**config.mk**
```make
export PLATFORM = ihp-sg13g2
export DESIGN_NAME = reg_writeback
export DESIGN_NICKNAME = d
export VERILOG_FILES = /design/src/rtl/rv32e_pkg.sv /design/src/rtl/wb_fifo.sv /design/src/rtl/reg_writeback.sv
export SDC_FILE = /design/constraint.sdc
export NUM_CORES = 1
export LEC_CHECK = 0
export ABC_CLOCK_PERIOD_IN_PS = 2100
export BUFFER_PORTS_ARGS = -buffer_cell sg13g2_buf_2
export CAP_MARGIN = 40
export CELL_PAD_IN_SITES_DETAIL_PLACEMENT = 0
export CELL_PAD_IN_SITES_GLOBAL_PLACEMENT = 1
export CORE_UTILIZATION = 49
export CTS_CLUSTER_DIAMETER = 40
export DETAILED_ROUTE_END_ITERATION = 8
export HOLD_SLACK_MARGIN = 0.03
export PLACE_DENSITY_LB_ADDON = 0.1
export SLEW_MARGIN = 20
export SYNTH_ARGS = -nofsm -noshare
export SYNTH_HDL_FRONTEND = slang
export SYNTH_HIERARCHICAL = 1
export SYNTH_SLANG_ARGS = --single-unit
```
**constraint.sdc**
```tcl
create_clock -name clk -period 2.1 [get_ports clk]
set_input_delay 0.21 -clock clk [delete_from_list [all_inputs] [get_ports clk]]
set_output_delay 0.21 -clock clk [all_outputs]
set_load 0.02 [all_outputs]
```
**src/rtl/rv32e_pkg.sv**
```systemverilog
// Shared RV32E register-file constants, load funct3 encodings and the write-back entry type.
package rv32e_pkg;

    localparam int NUM_REGS = 16;
    localparam int REG_AW   = 5;
    localparam int XLEN     = 32;

    localparam logic [2:0] F3_LB  = 3'b000;
    localparam logic [2:0] F3_LH  = 3'b001;
    localparam logic [2:0] F3_LW  = 3'b010;
    localparam logic [2:0] F3_LBU = 3'b100;
    localparam logic [2:0] F3_LHU = 3'b101;

    typedef logic [REG_AW-1:0] regaddr_t;

    typedef struct packed {
        regaddr_t          rd;
        logic [XLEN-1:0]   data;
    } wb_entry_t;

endpackage

```
**src/rtl/wb_fifo.sv**
```systemverilog
// Synchronous FIFO of ALU write-back entries with registered ready (= not full) and empty flags.
module wb_fifo
    import rv32e_pkg::*;
#(
    parameter int DEPTH = 2
) (
    input  logic      clk,
    input  logic      reset,
    input  logic      push,
    input  wb_entry_t wdata,
    input  logic      pop,
    output wb_entry_t rdata,
    output logic      ready,
    output logic      empty
);

    localparam int AW = $clog2(DEPTH);

    wb_entry_t      mem [DEPTH];
    logic [AW-1:0]  wr_ptr;
    logic [AW-1:0]  rd_ptr;
    logic [AW:0]    cnt;
    logic [AW:0]    cnt_next;
    logic           full;
    logic           do_push;
    logic           do_pop;

    // Accept decisions use only the registered flags, so a pop never frees a slot for the same cycle.
    assign do_push  = push && !full;
    assign do_pop   = pop && !empty;
    assign cnt_next = cnt + (AW+1)'(do_push) - (AW+1)'(do_pop);
    assign rdata    = mem[rd_ptr];

    always_ff @(posedge clk) begin
        if (reset) begin
            wr_ptr <= '0;
            rd_ptr <= '0;
            cnt    <= '0;
            full   <= 1'b0;
            empty  <= 1'b1;
            ready  <= 1'b0;
        end else begin
            if (do_push) wr_ptr <= wr_ptr + AW'(1);
            if (do_pop)  rd_ptr <= rd_ptr + AW'(1);
            cnt   <= cnt_next;
            full  <= (cnt_next == (AW+1)'(DEPTH));
            ready <= (cnt_next != (AW+1)'(DEPTH));
            empty <= (cnt_next == '0);
        end
    end

    always_ff @(posedge clk) begin
        if (do_push) mem[wr_ptr] <= wdata;
    end

endmodule

```
**src/rtl/reg_writeback.sv**
```systemverilog
// RV32E register-file write side: LSU-priority arbitration of load and buffered ALU results,
// load data formatting, registered write port and pending-destination scoreboard.
module reg_writeback
    import rv32e_pkg::*;
#(
    parameter int ALU_FIFO_DEPTH = 2,
    parameter int NUM_REGS       = rv32e_pkg::NUM_REGS
) (
    input  logic                clk,
    input  logic                reset,
    input  logic                alu_valid_i,
    output logic                alu_ready_o,
    input  logic [4:0]          alu_rd_i,
    input  logic [31:0]         alu_data_i,
    input  logic                lsu_valid_i,
    input  logic [4:0]          lsu_rd_i,
    input  logic [2:0]          lsu_funct3_i,
    input  logic [1:0]          lsu_byte_off_i,
    input  logic [31:0]         lsu_data_i,
    input  logic                issue_valid_i,
    input  logic [4:0]          issue_rd_i,
    output logic                write_enable_o,
    output logic [4:0]          write_address_o,
    output logic [31:0]         write_data_o,
    output logic [NUM_REGS-1:0] pending_o,
    output logic                err_o
);

    function automatic logic f3_legal(input logic [2:0] f3);
        return (f3 == F3_LB) || (f3 == F3_LH) || (f3 == F3_LW) ||
               (f3 == F3_LBU) || (f3 == F3_LHU);
    endfunction

    function automatic logic [31:0] fmt_load(input logic [2:0] f3, input logic [1:0] off,
                                             input logic [31:0] raw);
        logic [7:0]  b;
        logic [15:0] h;
        b = raw[{off, 3'b000} +: 8];
        h = off[1] ? raw[31:16] : raw[15:0];
        case (f3)
            F3_LB:   return {{24{b[7]}}, b};
            F3_LBU:  return {24'h0, b};
            F3_LH:   return {{16{h[15]}}, h};
            F3_LHU:  return {16'h0, h};
            F3_LW:   return raw;
            default: return 32'h0;
        endcase
    endfunction

    wb_entry_t           fifo_head;
    logic                fifo_empty;
    logic                fifo_pop;
    logic                commit_valid;
    regaddr_t            commit_rd;
    logic [31:0]         commit_data;
    logic                f3_bad;
    logic                we_next;
    logic                err_next;
    logic [NUM_REGS-1:0] set_mask;
    logic [NUM_REGS-1:0] clr_mask;

    wb_fifo #(.DEPTH(ALU_FIFO_DEPTH)) u_fifo (
        .clk   (clk),
        .reset (reset),
        .push  (alu_valid_i && alu_ready_o),
        .wdata ('{rd: alu_rd_i, data: alu_data_i}),
        .pop   (fifo_pop),
        .rdata (fifo_head),
        .ready (alu_ready_o),
        .empty (fifo_empty)
    );

    // Loads can never be stalled, so they always win the single write port.
    always_comb begin
        fifo_pop     = 1'b0;
        commit_valid = 1'b0;
        commit_rd    = '0;
        commit_data  = '0;
        f3_bad       = 1'b0;
        if (lsu_valid_i) begin
            commit_valid = 1'b1;
            commit_rd    = lsu_rd_i;
            commit_data  = fmt_load(lsu_funct3_i, lsu_byte_off_i, lsu_data_i);
            f3_bad       = !f3_legal(lsu_funct3_i);
        end else if (!fifo_empty) begin
            fifo_pop     = 1'b1;
            commit_valid = 1'b1;
            commit_rd    = fifo_head.rd;
            commit_data  = fifo_head.data;
        end
    end

    assign we_next  = commit_valid && !commit_rd[4] && (commit_rd != '0);
    assign err_next = commit_valid && (commit_rd[4] || f3_bad);
    assign set_mask = (issue_valid_i && !issue_rd_i[4] && (issue_rd_i != '0))
                      ? (NUM_REGS'(1) << issue_rd_i[3:0]) : '0;
    assign clr_mask = we_next ? (NUM_REGS'(1) << commit_rd[3:0]) : '0;

    // Write-port and scoreboard registers; a same-cycle issue re-sets the bit a commit clears.
    always_ff @(posedge clk) begin
        if (reset) begin
            write_enable_o  <= 1'b0;
            write_address_o <= '0;
            write_data_o    <= '0;
            err_o           <= 1'b0;
            pending_o       <= '0;
        end else begin
            write_enable_o  <= we_next;
            write_address_o <= commit_rd;
            write_data_o    <= commit_data;
            err_o           <= err_next;
            pending_o       <= (pending_o & ~clr_mask) | set_mask;
        end
    end

endmodule

```
* Word level (Yosys, flattened, before mapping)
Memory sizes are Yosys's and may differ from the RTL's. A register that Yosys moved wholly into a read port is not among the register bits. Cells that the tools add are included.
Word-level totals: ROM bits 0, bits in writable memories 74, register bits after elaboration 62, bits in latches 0, logic and storage cells 66, memories 1
Memories:
- u_fifo.mem | words 2, width 37, read ports 1, clocked after Yosys merged registers in 1, wr ports 1, line wb_fifo.sv:19 | wb_entry_t mem [DEPTH];
Cells by class: bitwise operators 3, add/sub/neg operators 4, reduce and logical (&&, ||, !) cells 22, muxes and demuxes 16, div/mod/pow operators 0, eq/ne operators 6, shifts and indexed selects 3, order comparisons 0, multipliers 0
Operators by type and width (number):
- case mux 32 bit (5 select lines) | 1
- 2-to-1 mux 32 bit | 2
- 2-to-1 mux 16 bit | 3
- variable part select 32 x 6 -> 8 bit | 1
- left shift 1 x 4 -> 16 bit (first input constant) | 2
- bitwise AND 16 bit | 1
- NOT 16 bit | 1
- bitwise OR 16 bit | 1
- 2-to-1 mux 5 bit | 2
- nonzero test 5 bit | 2
- logical AND 1 bit | 8
- 2-to-1 mux 1 bit | 8
- == test 3 bit (second input constant) | 2
- zero test 1 bit | 5
- logical OR 1 bit | 5
- == test 3 x 1 -> 1 bit (second input constant) | 1
- == test 3 x 2 -> 1 bit (second input constant) | 1
- zero test 3 bit | 1
- adder 1 bit (second input constant) | 2
- adder 2 x 1 -> 2 bit | 1
- == test 2 bit (second input constant) | 1
- zero test 2 bit | 1
- != test 2 bit (second input constant) | 1
- subtractor 2 x 1 -> 2 bit | 1

* Logic depth before layout (Yosys ltp)
Gate-level depths: netlist of the first run.
depth after elaboration 9, mapped depth 7

* Cells and area by module
The synthesis of the first run kept the hierarchy.
Modules (own cells, without submodules):
- wb_fifo | times used 1, cells each 237, seq. area each 4017.1 sq um, area each 6629.8 sq um
- reg_writeback | times used 1, cells each 337, seq. area each 2645.4 sq um, area each 5471.0 sq um

* Worst setup path after synthesis of the first run
No wires, ideal clock.
path type reg2reg, from register with a tool-made name, to register pending_o[12], data arrival time 1.070 ns, setup time 0.138 ns, required time 1.962 ns, stages on the path, launching flop included 8, path slack 0.891 ns, path through dfrbpq_1 buf_2 buf_2 mux2_1 nor2b_1 a22oi_1 nor2_1 a221oi_1
RTL lines:
- end signal, assigned | line reg_writeback.sv:112 | pending_o <= (pending_o & ~clr_mask) | set_mask;
- end, declared | line reg_writeback.sv:25 | output logic [NUM_REGS-1:0] pending_o,

==> results.sh, run 1 <==
export IMPL_status="finished, violations left"
export IMPL_violations="fanout limit"
export IMPL_drive_gt1_frac=0.235
export IMPL_synth_seq_cells=136
export IMPL_firstDrtPassIters=4
export IMPL_port_buffers=143
export IMPL_rows=41
export IMPL_ys_warn_count=4
export IMPL_fin_nets=1028
export IMPL_drt_total_wl_um=26300
export IMPL_setup_tns_final_ns=0
export IMPL_cts_root_buf="buf_8"
export IMPL_cts_clk_slew_worst_paths_ns=0.03
export IMPL_crit_fanout=8
export IMPL_period_share=0.675
export IMPL_hold_path_class="in -> reg"
export IMPL_timing_critical_path_to_type="register"
export IMPL_power_density_mw_per_mm2=529
export IMPL_ys_seq_area_frac=0.551
export IMPL_syn_to_final_growth_pct=33.4
export IMPL_slew_limit_headroom=0.786
export IMPL_wl_metal4_um=619
export IMPL_r2r_start="u_fifo/ready"
export IMPL_fin_crit_ns=1.42
export IMPL_insertion_delay_ns=0.37
export IMPL_grt_antenna_before_repair=0
export IMPL_worst_ep_arrival_time_ns=1.65
export IMPL_metal3_length_um=12200
export IMPL_drv_fanout=1
export IMPL_worst_slew_pin_slew_ns=0.537
export IMPL_tritoncts="done"
export IMPL_drv_slew=0
export IMPL_via_per_inst=5.52
export IMPL_syn_area_per_cell_um2=21.1
export IMPL_hpwl_um=20800
export IMPL_r2r_cells=4
export IMPL_globalplace_congestion=0.543
export IMPL_wl_per_cell_um=27.9
export IMPL_grt_max_degree=17
export IMPL_crit_type="in -> reg"
export IMPL_fillCellCount=1176
export IMPL_ant_nets=0
export IMPL_maxCapViolations=0
export IMPL_worstHoldStart="alu_data_i[1]"
export IMPL_layout_common_cells="buf_2 (143), dfrbpq_1 (136), tiehi (136)"
export IMPL_grt_pass1_wl_um=39100
export IMPL_clk_path_buf_depth=3
export IMPL_rrSetupSlack_ns=0.73
export IMPL_drc=0
export IMPL_fmax_mhz=706
export IMPL_dieWidth_um=192
export IMPL_start_util=0.499
export IMPL_tap_cells=0
export IMPL_required_ns=2.33
export IMPL_reg2reg_to="u_fifo/mem[1][26]"
export IMPL_drtIter0Drc=220
export IMPL_cp_start_kind="input port"
export IMPL_diodes=0
export IMPL_via_count=5213
export IMPL_pre_cts_ws_ns=0.617
export IMPL_hold_viol=0
export IMPL_grtUsageTotal=0.0953
export IMPL_netlist_area_mm2=0.0121
export IMPL_core_area_mm2=0.0243
export IMPL_cts_sinks=136
export IMPL_ir_drop_mv=5.17
export IMPL_wl_metal2_um=13500
export IMPL_cts_buffers=49
export IMPL_synth_cells=574
export IMPL_rsz0062_at_grt="no"
export IMPL_final_common_cell="buf_2"
export IMPL_clock_skew_ns=0.00927
export IMPL_grt_pass1_vias=5577
export IMPL_grt_overflow=0
export IMPL_p_leak_nw=625
export IMPL_fin_ws_ns=0.683
export IMPL_hold_depth=2
export IMPL_postCtsSetupBuffers=0
export IMPL_die_h_um=192
export IMPL_h_tree_depth=5
export IMPL_die_area_mm2=0.0369
export IMPL_ios=145
export IMPL_min_to="u_fifo/mem[0][1]"
export IMPL_synth_cell_type_count=36
export IMPL_finalSetupViolCount=0
[cells in the mapped netlist (all sizes together)]
cell,number,share of area
a21o,2,0.0021
a21oi,19,0.015
a221oi,7,0.0084
a22oi,33,0.030
and2,6,0.0045
and3,2,0.0021
buf,31,0.044
dfrbpq,136,0.55
inv,15,0.0067
mux2,124,0.19
mux4,1,0.0031
nand2,65,0.042
nand2b,7,0.0066
nand3,15,0.011
nand3b,11,0.012
nor2,32,0.020
nor2b,13,0.011
nor3,15,0.013
nor4,3,0.0027
o21ai,22,0.016
or2,8,0.0060
tiehi,2,0.0012
tielo,1,0.00060
xnor2,2,0.0024
xor2,2,0.0024
[power breakdown]
part	switching (mW)	internal, mW
combinational	0.372	0.537
clock	0.939	2.27
sequential	0.187	4.25
[critical path, cell delays in order]
cell and delay [ns]:
dlygate4sd3_1 0.36, buf_2 0.11, buf_1 0.14, buf_1 0.18, buf_1 0.16, inv_1 0.11
buf_1 0.18, nand2_1 0.10, o21ai_1 0.11
[stage by stage]
stage | cell area, um2 | total power, mW | utilization | instances | hold slack (ns)
2_1_floorplan | 13100 | 5.06 | - | 708 | 0.291
3_3_place_gp | 14100 | 5.29 | 0.582 | 858 | 0.294
3_5_place_dp | 14100 | 5.33 | 0.582 | 858 | 0.298
4_1_cts | 15900 | 8.57 | 0.657 | 931 | 0.0302
5_1_grt | 16200 | 8.84 | 0.666 | 945 | 0.0284
6_report | 16200 | 8.55 | 0.666 | 945 | 0.0447
[layer usage]
layer / track usage / part of all wire
Metal4: 0.00435 / 0.023
Metal2: 0.226 / 0.51
Metal3: 0.158 / 0.46
Metal5: 0 / 0
[state kept, by name (all words and copies together) (netlist names), named ones only]
signal	flops
u_fifo/empty	1
u_fifo/wr_ptr	1
write_address_o	5
write_enable_o	1
pending_o	15
u_fifo/ready	1
err_o	1
write_data_o	32
u_fifo/mem	74
u_fifo/cnt	2
u_fifo/rd_ptr	1
u_fifo/full	1
[how the worst max path moves through the flow]
stage                       from                 to  slack, ns  cells past startpoint
global route        u_fifo/ready  u_fifo/mem[1][17]       0.60                      4
global placement     alu_valid_i  u_fifo/mem[1][18]       0.64                      5
floorplan               register      pending_o[12]       0.89                      7
finish                     reset       pending_o[7]       0.68                      9
detailed placement   alu_valid_i  u_fifo/mem[1][17]       0.62                      5
CTS                 u_fifo/ready  u_fifo/mem[1][17]       0.68                      4
[cell type report]
class / instances / area (um2) / area share
multi-input combinational: 389 / 4800 / 0.297
inverter: 15 / 81.6 / 0.00506
clock inverter: 8 / 43.5 / 0.00270
sequential: 136 / 6660 / 0.413
timing repair buffer: 211 / 2060 / 0.128
clock buffer: 49 / 1500 / 0.0931
tie: 137 / 994 / 0.0616
[kinds of logic (layout without fill, tap and decap cells)]
family,Yosys count,in the layout,synth area share
compound gates,83,83,0.0713
mux,125,125,0.190
other cells,3,137,0.00180
simple gates,177,177,0.130
buf+inv,46,283,0.0510
flops,136,136,0.551
xor+xnor,4,4,0.00480
[timing repair]
item	CTS	global route
hold buffers	16	14
hold endpoints to repair	21	20
gates resized for setup	0	0
(Power assumes the default switching activity.)
==> inputs of run 2 (changes only) <==
ABC_CLOCK_PERIOD_IN_PS = 1300   (was 2100)
CORE_UTILIZATION = 41   (was 49)
clock period = 1.3 ns   (was 2.1 ns; I/O delays follow)
==> run 2 against run 1 <==
The run still ends with fanout limit unresolved. Critical endpoint is now write_data_o[31]. Non-clock buffer count increased by 56. Final area rose by 5.5%. Total power is 63% higher. Sequential share of layout area decreased by 2.1 points. Hold slack improved by 0.0074 ns. First-iteration DRC count is 12% higher. Via count rose by 3.5%. Clock power is 61% higher. Flip-flop and latch count did not move.
==> results.sh, run 2 (synthesis results as in run 1) <==
export IMPL_status="finished, violations left"
export IMPL_violations="fanout limit"
export IMPL_fillCellCount=1514
export IMPL_p_leak_nw=891
export IMPL_drc=0
export IMPL_cts_buffers=49
export IMPL_reg2reg_to="write_data_o[7]"
export IMPL_fin_nets=1084
export IMPL_grt_overflow=0
export IMPL_hold_path_class="in -> reg"
export IMPL_pre_cts_ws_ns=0.00291
export IMPL_diodes=0
export IMPL_timing_critical_path_to_type="register"
export IMPL_worst_slew_pin_slew_ns=0.409
export IMPL_maxCapViolations=0
export IMPL_via_count=5393
export IMPL_slew_limit_headroom=0.837
export IMPL_critPathMaxStageDelay_ns=0.36
export IMPL_hold_viol=0
export IMPL_crit_type="in -> reg"
export IMPL_fin_crit_ns=1.20
export IMPL_rrSetupSlack_ns=0.11
export IMPL_cts_root_buf="buf_8"
export IMPL_final_area_mm2=0.0170
export IMPL_ant_nets=0
export IMPL_cp_start_kind="input port"
export IMPL_utilization=0.584
export IMPL_setup_tns_final_ns=0
export IMPL_worstHoldStart="lsu_data_i[6]"
export IMPL_dieWidth_um=207
export IMPL_fmax_mhz=834
export IMPL_hpwl_um=21000
export IMPL_syn_to_final_growth_pct=40.8
export IMPL_power_total_mw=13.9
export IMPL_clock_skew_ns=0.00590
export IMPL_final_instance_count_excl_fill=1001
export IMPL_drv_slew=0
export IMPL_power_density_mw_per_mm2=816
export IMPL_via_per_inst=5.39
export IMPL_insertion_delay_ns=0.37
export IMPL_ir_drop_mv=13.1
export IMPL_die_area_mm2=0.0428
export IMPL_cts_sinks=136
export IMPL_wl_per_cell_um=27.0
export IMPL_fin_ws_ns=0.101
export IMPL_regArea_mm2=0.00666
export IMPL_hold_depth=4
export IMPL_drtIter0Drc=247
export IMPL_required_ns=1.54
export IMPL_layout_common_cells="buf_2 (155), dfrbpq_1 (136), tiehi (136)"
export IMPL_largest_reg_flops=74
export IMPL_grt_pass1_vias=5855
export IMPL_reg_top3="u_fifo/mem x74, write_data_o x32, pending_o x15"
export IMPL_clk_path_buf_depth=3
export IMPL_port_buffers=143
export IMPL_cts_clk_slew_worst_paths_ns=0.02
export IMPL_die_h_um=207
export IMPL_grtUsageTotal=0.0844
export IMPL_drt_total_wl_um=27100
export IMPL_critPathSlowestCell="dlygate4sd3_1"
export IMPL_r2r_cells=6
export IMPL_crit_start="lsu_funct3_i[0]"
export IMPL_crit_fanout=8
export IMPL_drive_gt1_frac=0.237
export IMPL_crit_chain="dlygate4sd3_1 > buf_2 > nor2_1 > and3_1 > buf_1 > a22oi_1 > nand2_2"
export IMPL_drv_fanout=1
export IMPL_h_tree_depth=5
export IMPL_start_util=0.415
export IMPL_rsz0062_at_grt="no"
export IMPL_grt_pass1_wl_um=40500
export IMPL_grt_antenna_before_repair=0
export IMPL_tap_cells=0
export IMPL_period_share=0.922
export IMPL_core_area_mm2=0.0291
export IMPL_multi_input_area_mm2=0.00480
export IMPL_globalplace_congestion=0.500
export IMPL_tritoncts="done"
export IMPL_top_register="u_fifo/mem"
export IMPL_placed_cell_area_mm2=0.0142
export IMPL_finalSetupViolCount=0
export IMPL_ios=145
export IMPL_worst_ep_arrival_time_ns=1.44
export IMPL_hold_ws_ns=0.0521
export IMPL_rows=45
export IMPL_min_to="write_data_o[6]"
export IMPL_grt_max_degree=17
export IMPL_firstDrtPassIters=4
export IMPL_final_common_cell="buf_2"
export IMPL_dp_cells=867
## run 2: how the worst max path moves through the flow
stage | cells past startpoint | endpoint | slack [ns]
2_1_floorplan | 7 | pending_o[12] | 0.09
3_3_place_gp | 6 | write_data_o[7] | 0.06
3_5_place_dp | 6 | write_data_o[7] | 0.003
4_1_cts | 6 | write_data_o[7] | 0.01
5_1_grt | 6 | write_data_o[7] | 0.02
6_report | 7 | write_data_o[31] | 0.10
## run 2: layer usage
| metal | GRT usage | vias to the layer above | routed length [um] |
|---|---|---|---|
| Metal5 | 0 | - | 0 |
| Metal2 | 0.201 | 2457 | 14200 |
| Metal3 | 0.142 | 80 | 12500 |
| Metal1 | - | 2856 | - |
| Metal4 | 0 | 0 | 364 |
## run 2: critical path: cells and delay by family
| kind | cells | cell delay (ns) |
|---|---|---|
| and+or+nand+nor | 3 | 0.45 |
| buffers and inverters | 3 | 0.71 |
| AOI/OAI and AO/OA | 1 | 0.16 |
## run 2: cell type report
type	count	share of cell area
flip-flops and latches	136	0.391
clock buffers	49	0.0883
inverters	15	0.00479
clock inverters	8	0.00256
multi-input cells	389	0.282
tie cells	137	0.0584
repair buffers	267	0.173
## run 2: timing repair
| action | CTS | global route |
|---|---|---|
| setup buffers | 0 | 1 |
| hold buffers | 75 | 1 |
| resized for setup | 0 | 2 |
| hold endpoints to repair | 112 | 1 |
| endpoints found under the setup margin | 0 | 10 |
## run 2: report_power, final
group	switching [mW]	total, mW	internal [mW]
clock network	1.51	5.17	3.66
logic	0.601	1.55	0.952
registers	0.305	7.17	6.86
total	2.42	13.9	11.5
==> inputs of run 3 (changes only) <==
CELL_PAD_IN_SITES_DETAIL_PLACEMENT = not set   (was 0)
CELL_PAD_IN_SITES_GLOBAL_PLACEMENT = not set   (was 1)
CORE_UTILIZATION = 50   (was 41)
PLACE_DENSITY = 0.78   (was not set)
PLACE_DENSITY_LB_ADDON = not set   (was 0.1)
SLEW_MARGIN = not set   (was 20)
==> run 3 against run 2 <==
The flow still finishes with violations (fanout limit). Fmax shrank 2.3%. Worst setup slack lost 0.029 ns. Critical path type is now reg -> reg. Final area down 0.34%. Register-to-register slack got worse by 0.04 ns. Critical endpoint is now write_data_o[13].
==> results.sh, run 3 (synthesis results as in run 1) <==
export IMPL_via_count=5672
export IMPL_clock_skew_ns=0.00676
export IMPL_seqPwrFrac=0.514
export IMPL_cts_buffers=49
export IMPL_slew_limit_headroom=0.859
export IMPL_critPathSlowestCell="dfrbpq_1"
export IMPL_maxCapViolations=0
export IMPL_final_instance_count_excl_fill=996
export IMPL_gr_usage_metal3=0.149
export IMPL_status="finished, violations left"
export IMPL_required_ns=1.53
export IMPL_min_to="write_data_o[3]"
export IMPL_drc=0
export IMPL_cts_clk_slew_worst_paths_ns=0.03
export IMPL_hold_ws_ns=0.0459
export IMPL_swShare=0.180
export IMPL_grt_overflow=0
export IMPL_rows=40
export IMPL_drv_slew=0
export IMPL_insertion_delay_ns=0.37
export IMPL_finalSetupViolCount=0
export IMPL_dieWidth_um=191
export IMPL_cp_start_kind="register"
export IMPL_largest_reg_flops=74
export IMPL_cp_num_buf_inv=2
export IMPL_rrSetupSlack_ns=0.07
export IMPL_clk_path_buf_depth=3
export IMPL_fillCellCount=983
export IMPL_crit_type="reg -> reg"
export IMPL_reg2reg_to="write_data_o[13]"
export IMPL_combPwrFrac=0.113
export IMPL_firstDrtPassIters=5
export IMPL_via_per_inst=5.69
export IMPL_r2r_cells=5
export IMPL_dp_cells=863
export IMPL_hpwl_um=20500
export IMPL_die_h_um=191
export IMPL_crit_family="buffers and inverters"
export IMPL_critPathMaxStageDelay_ns=0.26
export IMPL_timing_critical_path_to_type="register"
export IMPL_hold_path_class="in -> reg"
export IMPL_p_int_mw=11.5
export IMPL_fin_nets=1079
export IMPL_switchingPower_mw=2.53
export IMPL_ant_nets=0
export IMPL_placed_cell_area_mm2=0.0142
export IMPL_crit_fanout=7
export IMPL_cts_sinks=136
export IMPL_globalplace_congestion=0.557
export IMPL_violations="fanout limit"
export IMPL_grt_max_degree=17
export IMPL_drt_total_wl_um=28500
export IMPL_layout_common_cells="buf_2 (153), dfrbpq_1 (136), tiehi (136)"
export IMPL_rsz0062_at_grt="no"
export IMPL_grt_pass1_vias=5781
export IMPL_worst_ep_arrival_time_ns=1.46
export IMPL_top_register="u_fifo/mem"
export IMPL_power_density_mw_per_mm2=825
export IMPL_setup_tns_final_ns=0
export IMPL_fin_crit_ns=1.23
export IMPL_busiest_layer="Metal2"
export IMPL_tap_cells=0
export IMPL_tritoncts="done"
export IMPL_cts_root_buf="buf_8"
export IMPL_syn_to_final_growth_pct=40.3
export IMPL_grt_pass1_wl_um=42800
export IMPL_gr_usage_metal4=0.00492
export IMPL_fmax_mhz=814
export IMPL_h_tree_depth=5
export IMPL_worst_slew_pin_slew_ns=0.353
export IMPL_diodes=0
export IMPL_p_clk_frac=0.373
export IMPL_final_area_mm2=0.0170
export IMPL_drive_gt1_frac=0.236
export IMPL_drv_fanout=1
export IMPL_final_common_cell="buf_2"
export IMPL_period_share=0.944
export IMPL_worstHoldStart="lsu_data_i[3]"
export IMPL_ios=145
export IMPL_use_metal2=0.282
export IMPL_start_util=0.516
export IMPL_ir_drop_mv=13.9
export IMPL_reg_top3="u_fifo/mem x74, write_data_o x32, pending_o x15"
export IMPL_die_area_mm2=0.0363
export IMPL_grt_antenna_before_repair=0
export IMPL_hold_viol=0
export IMPL_drtIter0Drc=490
export IMPL_port_buffers=143
export IMPL_p_leak_nw=556
export IMPL_core_area_mm2=0.0234
export IMPL_wl_per_cell_um=28.6
export IMPL_utilization=0.724
export IMPL_crit_chain="buf_2 > buf_1 > mux2_1 > a22oi_1 > nand3_1"
export IMPL_grtUsageTotal=0.105
export IMPL_hold_depth=4
==> run 3: metal layers <==
metal | vias to the layer above | wire length (um)
Metal1 | 2847 | -
Metal2 | 2615 | 15500
Metal3 | 208 | 11600
Metal4 | 2 | 1410
Metal5 | - | 17
==> run 3: layout make-up <==
class | instances | area [um2] | area share
clock buffers | 49 | 1500 | 0.0886
clock inverters | 8 | 43.5 | 0.00256
inverters | 15 | 81.6 | 0.00481
multi-input cells | 389 | 4800 | 0.283
flip-flops and latches | 136 | 6660 | 0.392
tie cells | 137 | 994 | 0.0586
repair buffers | 262 | 2890 | 0.170
==> run 3: per-stage QoR <==
| stage | power [mW] | setup WS [ns] |
|---|---|---|
| 3_3_place_gp | 8.54 | 0.0599 |
| 6_report | 14.0 | 0.0722 |
| 3_5_place_dp | 8.61 | -0.00606 |
| 4_1_cts | 14.0 | 0.0112 |
| 5_1_grt | 14.5 | 0.00731 |
| 2_1_floorplan | 8.17 | 0.0914 |
==> run 3: timing repair <==
| action | in CTS | in global routing |
|---|---|---|
| pin swaps | 0 | 1 |
| hold buffers | 74 | 0 |
| resized for setup | 1 | 3 |
| hold endpoints to repair | 115 | 0 |
| setup buffers | 0 | 2 |
| endpoints found under the setup margin | 1 | 23 |
==> run 3: worst max path at each step <==
stage,end,depth (start not counted)
after floorplan,pending_o[12],7
after global placement,write_data_o[21],5
after detailed placement,write_data_o[6],6
after CTS,write_data_o[19],5
after global routing,write_data_o[13],5
final,write_data_o[13],5
==> run 3: power by group through the flow <==
stage | Clock (mW) | Combinational, mW | Sequential [mW]
2_1_floorplan | 0 | 1.03 | 7.14
3_3_place_gp | 0 | 1.34 | 7.20
3_5_place_dp | 0 | 1.39 | 7.23
4_1_cts | 5.21 | 1.54 | 7.19
5_1_grt | 5.47 | 1.70 | 7.28
6_report | 5.22 | 1.58 | 7.20
==> run 3: worst register-to-register path, stage by stage (launching register included) <==
cell and delay, ns:
dfrbpq_1 0.26, buf_2 0.19, buf_1 0.20, mux2_1 0.21
a22oi_1 0.11, nand3_1 0.12
